<file path="config.mk">
export PLATFORM = asap7
export DESIGN_NAME = tone_sequencer
export DESIGN_NICKNAME = d
export VERILOG_FILES = /design/src/rtl/tone_sequencer.sv
export SDC_FILE = /design/constraint.sdc
export NUM_CORES = 1
export LEC_CHECK = 0
export ABC_AREA = 1
export CAP_MARGIN = 30
export CORE_UTILIZATION = 55
export CORNER = TC
export CTS_BUF_LIST = BUFx4_ASAP7_75t_R BUFx8_ASAP7_75t_R
export DETAILED_ROUTE_END_ITERATION = 16
export DONT_BUFFER_PORTS = 1
export MAX_ROUTING_LAYER = M5
export PLACE_DENSITY = 0.76
export SLEW_MARGIN = 25
export SYNTH_ARGS = -nofsm -noshare
export SYNTH_HDL_FRONTEND = slang
export SYNTH_SLANG_ARGS = --single-unit
</file>
<file path="constraint.sdc">
# times in ps, capacitances in fF
create_clock -name clk -period 340 [get_ports clk]
set_input_delay 51 -clock clk [delete_from_list [all_inputs] [get_ports clk]]
set_output_delay 51 -clock clk [all_outputs]
set_load 5 [all_outputs]
</file>
<file path="src/rtl/tone_sequencer.sv">
// Stereo sample player: streams a ROM segment into the codec write FIFO,
// one-shot or looping, with per-channel arithmetic attenuation.
module tone_sequencer #(
    parameter int DATA_W  = 24,
    parameter int ADDR_W  = 16,
    parameter int ROM_LAT = 1,
    parameter int ATT_W   = 3
) (
    input  logic              clk,
    input  logic              reset_n,
    input  logic              start,
    input  logic              stop,
    input  logic              loop,
    input  logic [ADDR_W-1:0] base_addr,
    input  logic [ADDR_W-1:0] length,
    input  logic [ATT_W-1:0]  att_l,
    input  logic [ATT_W-1:0]  att_r,
    output logic [ADDR_W-1:0] rom_addr,
    input  logic [DATA_W-1:0] rom_q,
    input  logic              write_ready,
    output logic              write,
    output logic [DATA_W-1:0] writedata_left,
    output logic [DATA_W-1:0] writedata_right,
    output logic              busy,
    output logic              done,
    output logic [7:0]        loop_count
);
    localparam logic [2:0] S_IDLE  = 3'd0;
    localparam logic [2:0] S_FETCH = 3'd1;
    localparam logic [2:0] S_WAIT  = 3'd2;
    localparam logic [2:0] S_WRITE = 3'd3;
    localparam logic [2:0] S_DONE  = 3'd4;
    localparam int         LAT_W   = 2;
    localparam logic [LAT_W-1:0] LAT_LAST = LAT_W'(ROM_LAT - 1);

    logic [2:0]        state;
    logic              armed;
    logic              loop_q;
    logic [ADDR_W-1:0] base_q, len_q, ptr, idx;
    logic [LAT_W-1:0]  lat_cnt;
    logic [DATA_W-1:0] sample, wd_l_q, wd_r_q, shift_l, shift_r;
    logic              last;

    assign shift_l  = $unsigned($signed(sample) >>> att_l);
    assign shift_r  = $unsigned($signed(sample) >>> att_r);
    assign last     = (idx == len_q - ADDR_W'(1));
    assign rom_addr = ptr;
    assign busy     = (state == S_FETCH) || (state == S_WAIT) || (state == S_WRITE);
    assign done     = (state == S_DONE);
    // The strobe is combinational so it can never fire in a cycle without ready.
    assign write           = reset_n && (state == S_WRITE) && write_ready;
    assign writedata_left  = write ? shift_l : wd_l_q;
    assign writedata_right = write ? shift_r : wd_r_q;

    always_ff @(posedge clk) begin
        if (!reset_n) begin
            state      <= S_IDLE;
            armed      <= 1'b0;
            loop_q     <= 1'b0;
            base_q     <= '0;
            len_q      <= '0;
            ptr        <= '0;
            idx        <= '0;
            lat_cnt    <= '0;
            sample     <= '0;
            wd_l_q     <= '0;
            wd_r_q     <= '0;
            loop_count <= '0;
        end else begin
            case (state)
                S_IDLE: begin
                    // Start is latched on one edge and acted on at the next,
                    // so FETCH lands one cycle after the sampling edge.
                    if (armed) begin
                        armed <= 1'b0;
                        state <= (len_q == '0) ? S_DONE : S_FETCH;
                    end else if (start && !stop) begin
                        armed      <= 1'b1;
                        base_q     <= base_addr;
                        len_q      <= length;
                        loop_q     <= loop;
                        ptr        <= base_addr;
                        idx        <= '0;
                        loop_count <= '0;
                    end
                end
                S_FETCH: begin
                    lat_cnt <= '0;
                    state   <= stop ? S_DONE : S_WAIT;
                end
                S_WAIT: begin
                    if (stop) begin
                        state <= S_DONE;
                    end else if (lat_cnt == LAT_LAST) begin
                        sample <= rom_q;
                        state  <= S_WRITE;
                    end else begin
                        lat_cnt <= lat_cnt + LAT_W'(1);
                    end
                end
                S_WRITE: begin
                    if (write_ready) begin
                        wd_l_q <= shift_l;
                        wd_r_q <= shift_r;
                        if (!last) begin
                            idx <= idx + ADDR_W'(1);
                            ptr <= ptr + ADDR_W'(1);
                        end else if (loop_q) begin
                            idx <= '0;
                            ptr <= base_q;
                            if (loop_count != 8'hFF) loop_count <= loop_count + 8'd1;
                        end
                        state <= (stop || (last && !loop_q)) ? S_DONE : S_FETCH;
                    end else if (stop) begin
                        state <= S_DONE;
                    end
                end
                S_DONE: begin
                    if (!start) begin
                        state  <= S_IDLE;
                        wd_l_q <= '0;
                        wd_r_q <= '0;
                    end
                end
                default: state <= S_IDLE;
            endcase
        end
    end
endmodule

</file>
==> results of run 1 <==
[synthesized netlist by cell type, types with 6 or more instances]
| library cell | n |
|---|---|
| AND2x2 | 94 |
| AND3x1 | 12 |
| AO21x1 | 163 |
| AO32x1 | 44 |
| AOI21x1 | 36 |
| BUFx2 | 86 |
| BUFx6f | 9 |
| DFFHQNx1 | 150 |
| INVx1 | 191 |
| NAND2x1 | 148 |
| NAND2x2 | 6 |
| NAND3x1 | 13 |
| NOR2x1 | 224 |
| NOR2x2 | 6 |
| NOR3x1 | 6 |
| OA211x2 | 63 |
| OA21x2 | 43 |
| OAI21x1 | 68 |
| XOR2x2 | 41 |
[state kept, by name (all words and copies together), names as in the netlist, 2 cells and up]
register and count:
sample 24, wd_l_q 24, lat_cnt 2, idx 16
wd_r_q 23, loop_count 8, base_q 16, len_q 16
rom_addr 16, state 3
[per-stage QoR]
stage | area (sq um) | std cells | hold WS [ps] | setup slack [ps] | util (%)
3_5_place_dp | 165 | 1553 | 63.4 | -42.1 | 58.0
5_1_grt | 189 | 1765 | 0.569 | -55.5 | 66.2
6_report | 189 | 1765 | 5.13 | -43.7 | 66.2
2_1_floorplan | 161 | 1436 | 66.8 | -52.7 | -
3_3_place_gp | 165 | 1553 | 63.7 | -34.9 | 58.0
4_1_cts | 183 | 1730 | 0.0875 | -37.3 | 64.2
[power by group through the flow]
stage	Combinational (mW)	Sequential, mW	Clock [mW]
3_3_place_gp	1.32	0.769	0
2_1_floorplan	1.16	0.764	0
4_1_cts	1.43	0.748	0.417
5_1_grt	1.60	0.752	0.433
6_report	1.54	0.748	0.416
3_5_place_dp	1.34	0.769	0
[critical path, cell delays in order, from the launching register on]
cell,delay (ps)
DFFHQNx1,57
INVx1,19
NAND2x1,18
NOR2x2,18
AND3x2,55
BUFx12f,30
NOR2x1,13
AO21x2,37
[final cells by class]
cell class / instances / area [sq um] / share of cell area, %
Clock inverter: 11 / 0.933 / 0.495
Tap cell: 124 / 3.62 / 1.92
Sequential cell: 150 / 43.8 / 23.2
Inverter: 192 / 8.49 / 4.50
Clock buffer: 20 / 3.35 / 1.78
Timing Repair Buffer: 274 / 26.1 / 13.8
Multi-Input combinational cell: 994 / 102 / 54.3
[routing by layer]
metal  vias up  track usage, %  wire [um]
M1        5032               -          -
M2        6667            28.0       1390
M3         711            21.4       1620
M4          99            2.28        361
M5           0            3.12        112
M6           0               -          0
M7           -               -          0
[cell families (layout without fill, tap and decap cells)]
family / count (synthesis) / after routing / synth area share [%]
AND/OR/NAND/NOR: 525 / 526 / 30.2
AO/OA/AOI/OAI: 420 / 420 / 27.2
buffers and inverters: 293 / 497 / 10.4
flip-flops: 150 / 150 / 27.3
XOR/XNOR: 48 / 48 / 4.82
[timing repair]
item	4_1_cts	5_1_grt
endpoints found under the hold margin	134	11
setup buffers	23	15
pin swaps	16	21
hold buffers	121	11
endpoints found under the setup margin	91	95
gates cloned	3	9
[path summary, 6_finish.rpt]
kind                              endpoint  slack [ps]  cells after the start
setup reg to reg  rom_addr[8]$_SDFFE_PN0P_         -40                     14
hold / removal      base_q[0]$_SDFFE_PN0P_           5                      2
setup / recovery         writedata_left[3]         -44                      7
hold reg to reg         armed$_SDFFE_PN0P_          69                      2
==> results.toml, run 1 <==
[run_status]
outcome = "finished with violations"
violations = "negative setup slack"

[routing]
vias = 12500
drt_iter0_drc = 329
wire_per_inst_um = 1.97
drt-total-wl_mm = 3.48
drc = 0
dr.pass1.iters = 4
ant_nets = 0
viasPerCell = 7.09

[die]
die_area_sq_um = 364
coreArea_sq_um = 285
num_rows = 62
die_x_um = 19.1
io_pins = 143
start_util_pct = 56.3
die_h_um = 19.1

[critical_path]
end_kind = "output port"
crit_path_start = "state[0]$_SDFFE_PN0P_"
critical_path_class = "reg -> out"
critPathMaxFanout = 10
rr_startpoint = "len_q[0]$_SDFFE_PN0P_"
worst_ep_required_time_ps = 289
crit_arrival_ps = 333
crit_path_start_kind = "flip-flop"

[place]
io_buffers = 0
gp_congestion = 0.628
dp_hpwl_mm = 2.34

[power_and_ir_drop]
pwr-share-comb_pct = 56.9
seqPwrFrac_pct = 27.7
irDropWorstVdd_mv = 7.62
p_leak_nw = 194
power.switching_mw = 1.12
power.internal_mw = 1.58
total_power_mw = 2.70
p_per_area_nw_per_um2 = 14300
p_sw_share_pct = 41.4
clkPwrFrac_pct = 15.4

[timing]
setup_viol = 90
hold_violations = 0
period_share_pct = 113
finClkSkew_ps = 5.60
fin_crit_ps = 384
fmax_ghz = 2.61
fin_ws_ps = -43.7
tightest_slew_ps = 112
rsz0062_at_grt = "yes"
tns_ps = -3098
slew_violations = 0
slew_headroom_pct = 64.9

[yosys]
synth_area_sq_um = 160
synth.top_cell.area_share_pct = 27.3
syn_nets = 1504
yosysSeqAreaShare_pct = 27.3
async_reset_ff_share_pct = 0
synth.distinct_cells = 32
synth_top_cell_by_area = "DFFHQNx1"
synth_ff_type = "DFFHQNx1"
synth-seq-cells = 150
synth_cells = 1436
synth.area.top_cells = "DFFHQNx1 27%, NOR2x1 12%, AO21x1 8.9%"
syn_area_per_cell_sq_um = 0.112
ys_warn_count = 1

[min_path]
holdCritStartpoint = "base_addr[0]"
hp-class = "in -> reg"

[clock_tree]
cts_buffer_depth = 2
clk_pin_slew_ps = 18
cts_made_buffers = 17
cts.sinks = 150
cts_max_level = 4
cts_tree = "done"
cts-root-buf = "BUFx4"
clk_latency_ps = 81

[grt]
gr-total-overflow = 0
grt_pass1_vias = 11200
grt_usage_pct = 14.7
grt_max_degree = 73
grt_pass1_wl_mm = 5.36

[final_layout]
area_growth_pct = 17.6
final_layout_size_suffix_gt1_share_pct = 39.6
fillers = 1495
fin_nets = 1697
diodes = 0
layout_common_cells = "208 x NOR2x1, 188 x INVx1, 146 x DFFHQNx1"
layout_commonest_cell = "NOR2x1"

[run]
maxCapViolCount = 0
(Power assumes the default switching activity.)
==> run 2, diff against run 1 <==
--- a/config.mk
+++ b/config.mk
@@ -7,6 +7,7 @@
 export LEC_CHECK = 0
 export ABC_AREA = 1
 export CAP_MARGIN = 30
+export CORE_MARGIN = 2
 export CORE_UTILIZATION = 55
 export CORNER = TC
 export CTS_BUF_LIST = BUFx4_ASAP7_75t_R BUFx8_ASAP7_75t_R
==> run 2 against run 1 <==
- the flow still finishes with violations (negative setup slack)
- largest cell class unchanged
- first-iteration DRC count shrank 28%
- power up 1.2%
- maximum frequency grew 0.41%
==> results.toml, run 2 (synthesis gave the netlist of run 1 again) <==
[timing]
slew_violations = 0
fin_crit_ps = 382
fmax_ghz = 2.62
rsz0062_at_grt = "yes"
period_share_pct = 112
setup_viol = 90
tns_ps = -3143
finClkSkew_ps = 5.35
hold_violations = 0
slew_headroom_pct = 57.5
tightest_slew_ps = 136
fin_ws_ps = -42.2

[grt]
grt_pass1_vias = 10900
gr-total-overflow = 0
grt_pass1_wl_mm = 5.44
grt_max_degree = 138
grt_usage_pct = 12.4

[routing]
drt-total-wl_mm = 3.59
vias = 12200
dr.pass1.iters = 4
wire_per_inst_um = 2.05
dr_wl_m4_um = 414
routed-wl-m3_mm = 1.62
ant_nets = 0
viasPerCell = 6.99
drt_iter0_drc = 237
wl_m2_mm = 1.44
drc = 0

[final_layout]
area_growth_pct = 18.2
final_util_pct = 66.6
final_cells = 1750
fillers = 1517
reg_top3 = "sample: 24 flops, wd_l_q: 24 flops, wd_r_q: 23 flops"
layout_commonest_cell = "INVx1"
fin_nets = 1681
layout_common_cells = "188 x INVx1, 181 x NOR2x1, 149 x DFFHQNx1"
final_layout_size_suffix_gt1_share_pct = 40.7
diodes = 0

[die]
die_area_sq_um = 444
num_rows = 62
die_x_um = 21.1
start_util_pct = 56.3
io_pins = 143
die_h_um = 21.1
coreArea_sq_um = 285

[clock_tree]
cts-root-buf = "BUFx4"
cts_tree = "done"
cts.sinks = 150
cts_buffer_depth = 2
cts_made_buffers = 17
clk_latency_ps = 81
clk_pin_slew_ps = 18
cts_max_level = 4

[place]
dp_hpwl_mm = 2.55
place_inst = 1557
gp_congestion = 0.613
io_buffers = 0

[critical_path]
end_kind = "output port"
crit_path_start_kind = "flip-flop"
critPathMaxFanout = 7
crit_arrival_ps = 331
path_common_cell = "BUFx12f"
critical_path_class = "reg -> out"
crit_path_top_delay_cell = "DFFHQNx1"
worst_ep_required_time_ps = 289
path_cells = "INVx1 -> NAND2x1 -> NOR2x2 -> AND3x4 -> BUFx12f -> BUFx12f -> BUFx3 -> AO21x2"
path_delay_family = "buffers and inverters"
slowest_delay_ps = 59
cp_num_buf_inv = 4

[run_status]
violations = "negative setup slack"
outcome = "finished with violations"

[power_and_ir_drop]
irDropWorstVdd_mv = 8.28
p_leak_nw = 194
p_per_area_nw_per_um2 = 14400
total_power_mw = 2.73

[min_path]
hp-class = "in -> reg"

[run]
maxCapViolCount = 0
-- run 2: cell types whose count changed in the layout (fill, tap and decap cells not counted), sizes merged --
cell / delta
INV: +1
AND3: -1
BUF: -15
-- run 2: report_power, final --
part	internal (mW)	leakage, nW	switching [mW]
sequential	0.676	33.2	0.0719
combinational	0.728	156	0.848
clock	0.199	5.49	0.210
total	1.60	194	1.13
-- run 2: path summary, 6_finish.rpt --
check / startpoint / endpoint / slack [ps] / depth (start not counted)
hold reg to reg: armed$_SDFFE_PN0P_ / armed$_SDFFE_PN0P_ / 70 / 2
hold / removal: reset_n / rom_addr[11]$_SDFFE_PN0P_ / 4 / 2
setup reg to reg: len_q[0]$_SDFFE_PN0P_ / idx[3]$_SDFFE_PN0P_ / -42 / 14
setup / recovery: state[0]$_SDFFE_PN0P_ / writedata_right[21] / -42 / 8
-- run 2: area by class of cell --
cell class	instances	area, sq um	area share, %
Multi-Input combinational cell	993	104	54.9
Sequential cell	150	43.8	23.1
Timing Repair Buffer	259	25.3	13.3
Inverter	192	8.59	4.53
Tap cell	124	3.62	1.91
Clock buffer	20	3.28	1.73
Clock inverter	12	0.962	0.508
-- run 2: routing by layer --
| metal | share of wire, % | GRT usage (%) |
|---|---|---|
| M7 | 0 | - |
| M6 | 0 | - |
| M5 | 3.3 | 2.70 |
| M4 | 12 | 3.25 |
| M3 | 45 | 17.7 |
| M2 | 40 | 22.9 |
-- run 2: through the flow --
stage / area [sq um] / hold WS, ps / worst slack (ps)
6_report: 190 / 3.68 / -42.2
5_1_grt: 190 / -3.36 / -57.1
4_1_cts: 184 / -19.9 / -35.6
3_5_place_dp: 166 / 68.8 / -47.1
3_3_place_gp: 166 / 66.3 / -34.5
2_1_floorplan: 161 / 66.8 / -52.7
-- run 2: repair_timing --
action                                  CTS  global route
hold buffers                             98            28
endpoints found under the hold margin   128            42
setup buffers                            17             7
resized for setup                       111            57
pin swaps                                16            11
endpoints found under the setup margin   90           100
gates cloned                              7             4
==> run 3, diff against run 2 <==
--- a/config.mk
+++ b/config.mk
@@ -15,6 +15,7 @@
 export DONT_BUFFER_PORTS = 1
 export MAX_ROUTING_LAYER = M5
 export PLACE_DENSITY = 0.76
+export SKIP_CTS_REPAIR_TIMING = 1
 export SLEW_MARGIN = 25
 export SYNTH_ARGS = -nofsm -noshare
 export SYNTH_HDL_FRONTEND = slang
==> run 3 against run 2 <==
- the flow finishes with violations (negative hold slack, negative setup slack)
- cell count down 1.3%
- wire length down 1.4%
- die area unchanged
- maximum frequency up 0.12%
- worst setup slack better by 0.46 ps
- sequential power about the same
==> results.toml, run 3 (synthesis gave the netlist of run 1 again) <==
[final_layout]
reg_top3 = "sample: 24 flops, wd_l_q: 24 flops, wd_r_q: 23 flops"
fin_nets = 1658
fillers = 1532
multi_input_area_sq_um = 103
final_cells = 1727
area_growth_pct = 15.3
final_layout_size_suffix_gt1_share_pct = 38.4
layout_common_cells = "198 x NOR2x1, 189 x INVx1, 150 x DFFHQNx1"
layout_commonest_cell = "NOR2x1"
diodes = 0
seq_area_sq_um = 43.7

[routing]
ant_nets = 0
drt-total-wl_mm = 3.54
drt_iter0_drc = 246
viasPerCell = 7.03
drc = 0
wire_per_inst_um = 2.05
dr.pass1.iters = 4
vias = 12100

[timing]
hold_violations = 10
slew_headroom_pct = 39.6
tightest_slew_ps = 193
period_share_pct = 112
slew_violations = 0
rsz0062_at_grt = "yes"
fin_crit_ps = 382
finClkSkew_ps = 5.45
setup_viol = 89
fin_ws_ps = -41.7
hold-worst-slack_ps = -13.2
fmax_ghz = 2.62

[clock_tree]
clk_pin_slew_ps = 18
cts_made_buffers = 17
cts-root-buf = "BUFx4"
cts_tree = "done"
cts.sinks = 150
cts_max_level = 4
cts_buffer_depth = 2
clk_latency_ps = 81

[run_status]
outcome = "finished with violations"
violations = "negative hold slack, negative setup slack"

[grt]
grt_pass1_vias = 10100
grt_pass1_wl_mm = 5.13
gr-total-overflow = 0
grt_max_degree = 138
grt_usage_pct = 11.7

[die]
die_x_um = 21.1
coreArea_sq_um = 285
num_rows = 62
start_util_pct = 56.3
io_pins = 143
die_area_sq_um = 444
die_h_um = 21.1

[place]
io_buffers = 0
dp_hpwl_mm = 2.55
gp_congestion = 0.613
place_inst = 1557
place_ws_ps = -47.1

[critical_path]
r2r_cells = 15
critical_path_class = "reg -> out"
worst_ep_required_time_ps = 289
slowest_delay_ps = 60
cp_num_buf_inv = 3
crit_path_top_delay_cell = "DFFHQNx1"
end_kind = "output port"
crit_arrival_ps = 331
path_delay_family = "simple AND/OR/NAND/NOR gates"
crit_path_start_kind = "flip-flop"
r2r_slack_ps = -40
path_cells = "INVx1 -> NAND2x1 -> NOR2x2 -> AND3x4 -> BUFx12f -> BUFx12f -> NOR2x2 -> AO21x2"
r2r_end = "rom_addr[1]$_SDFFE_PN0P_"
critPathMaxFanout = 8
crit_path_start = "state[0]$_SDFFE_PN0P_"
rr_startpoint = "len_q[0]$_SDFFE_PN0P_"

[power_and_ir_drop]
p_per_area_nw_per_um2 = 14200
irDropWorstVdd_mv = 7.94
p_leak_nw = 186

[min_path]
hp-class = "in -> reg"
holdCritStartpoint = "reset_n"
holdPathStages = 2
whs_endpoint = "rom_addr[0]$_SDFFE_PN0P_"

[run]
maxCapViolCount = 0
==> run 3: cell type report <==
class,count,area share (%)
multi-input combinational,993,55.6
sequential,150,23.6
timing repair buffer,236,11.9
inverter,192,4.59
tap,124,1.95
clock buffer,20,1.77
clock inverter,12,0.520
==> run 3: worst max path at each step <==
stage / cells past startpoint / slack [ps] / end
floorplan: 14 / -53 / rom_addr[10]$_SDFFE_PN0P_
global placement: 13 / -35 / rom_addr[8]$_SDFFE_PN0P_
detailed placement: 13 / -47 / rom_addr[8]$_SDFFE_PN0P_
CTS: 8 / -78 / writedata_right[0]
global route: 8 / -54 / writedata_right[23]
finish: 8 / -42 / writedata_right[23]
==> run 3: worst reg2reg max path, delay by kind of cell (launching register included) <==
family          cells  stage delay [ps]
compound gates      1               14
xor+xnor            2               59
buf+inv             2               52
flops               1               62
simple gates       10              187
==> run 3: layer usage <==
layer	up-vias	track usage, %	share of wire, %	routed length [um]
M1	4953	-	-	-
M2	6449	22.0	41	1440
M3	639	16.1	45	1600
M4	100	3.32	11	372
M5	0	2.91	3.5	125
M6	0	-	0	0
M7	-	-	0	0
==> run 3: power breakdown <==
| group | switching [mW] | internal, mW |
|---|---|---|
| logic | 0.813 | 0.663 |
| clock network | 0.210 | 0.199 |
| registers | 0.0734 | 0.675 |
| total | 1.10 | 1.54 |
==> run 3: through the flow <==
step / area (sq um) / power [mW] / setup TNS, ps / utilization (%)
after floorplan: 161 / 1.93 / -1874 / -
after global placement: 166 / 2.10 / -1187 / 58.2
after detailed placement: 166 / 2.11 / -1588 / 58.2
after CTS: 170 / 2.51 / -4732 / 59.7
after global routing: 185 / 2.72 / -4394 / 65.0
final: 185 / 2.63 / -3163 / 65.0
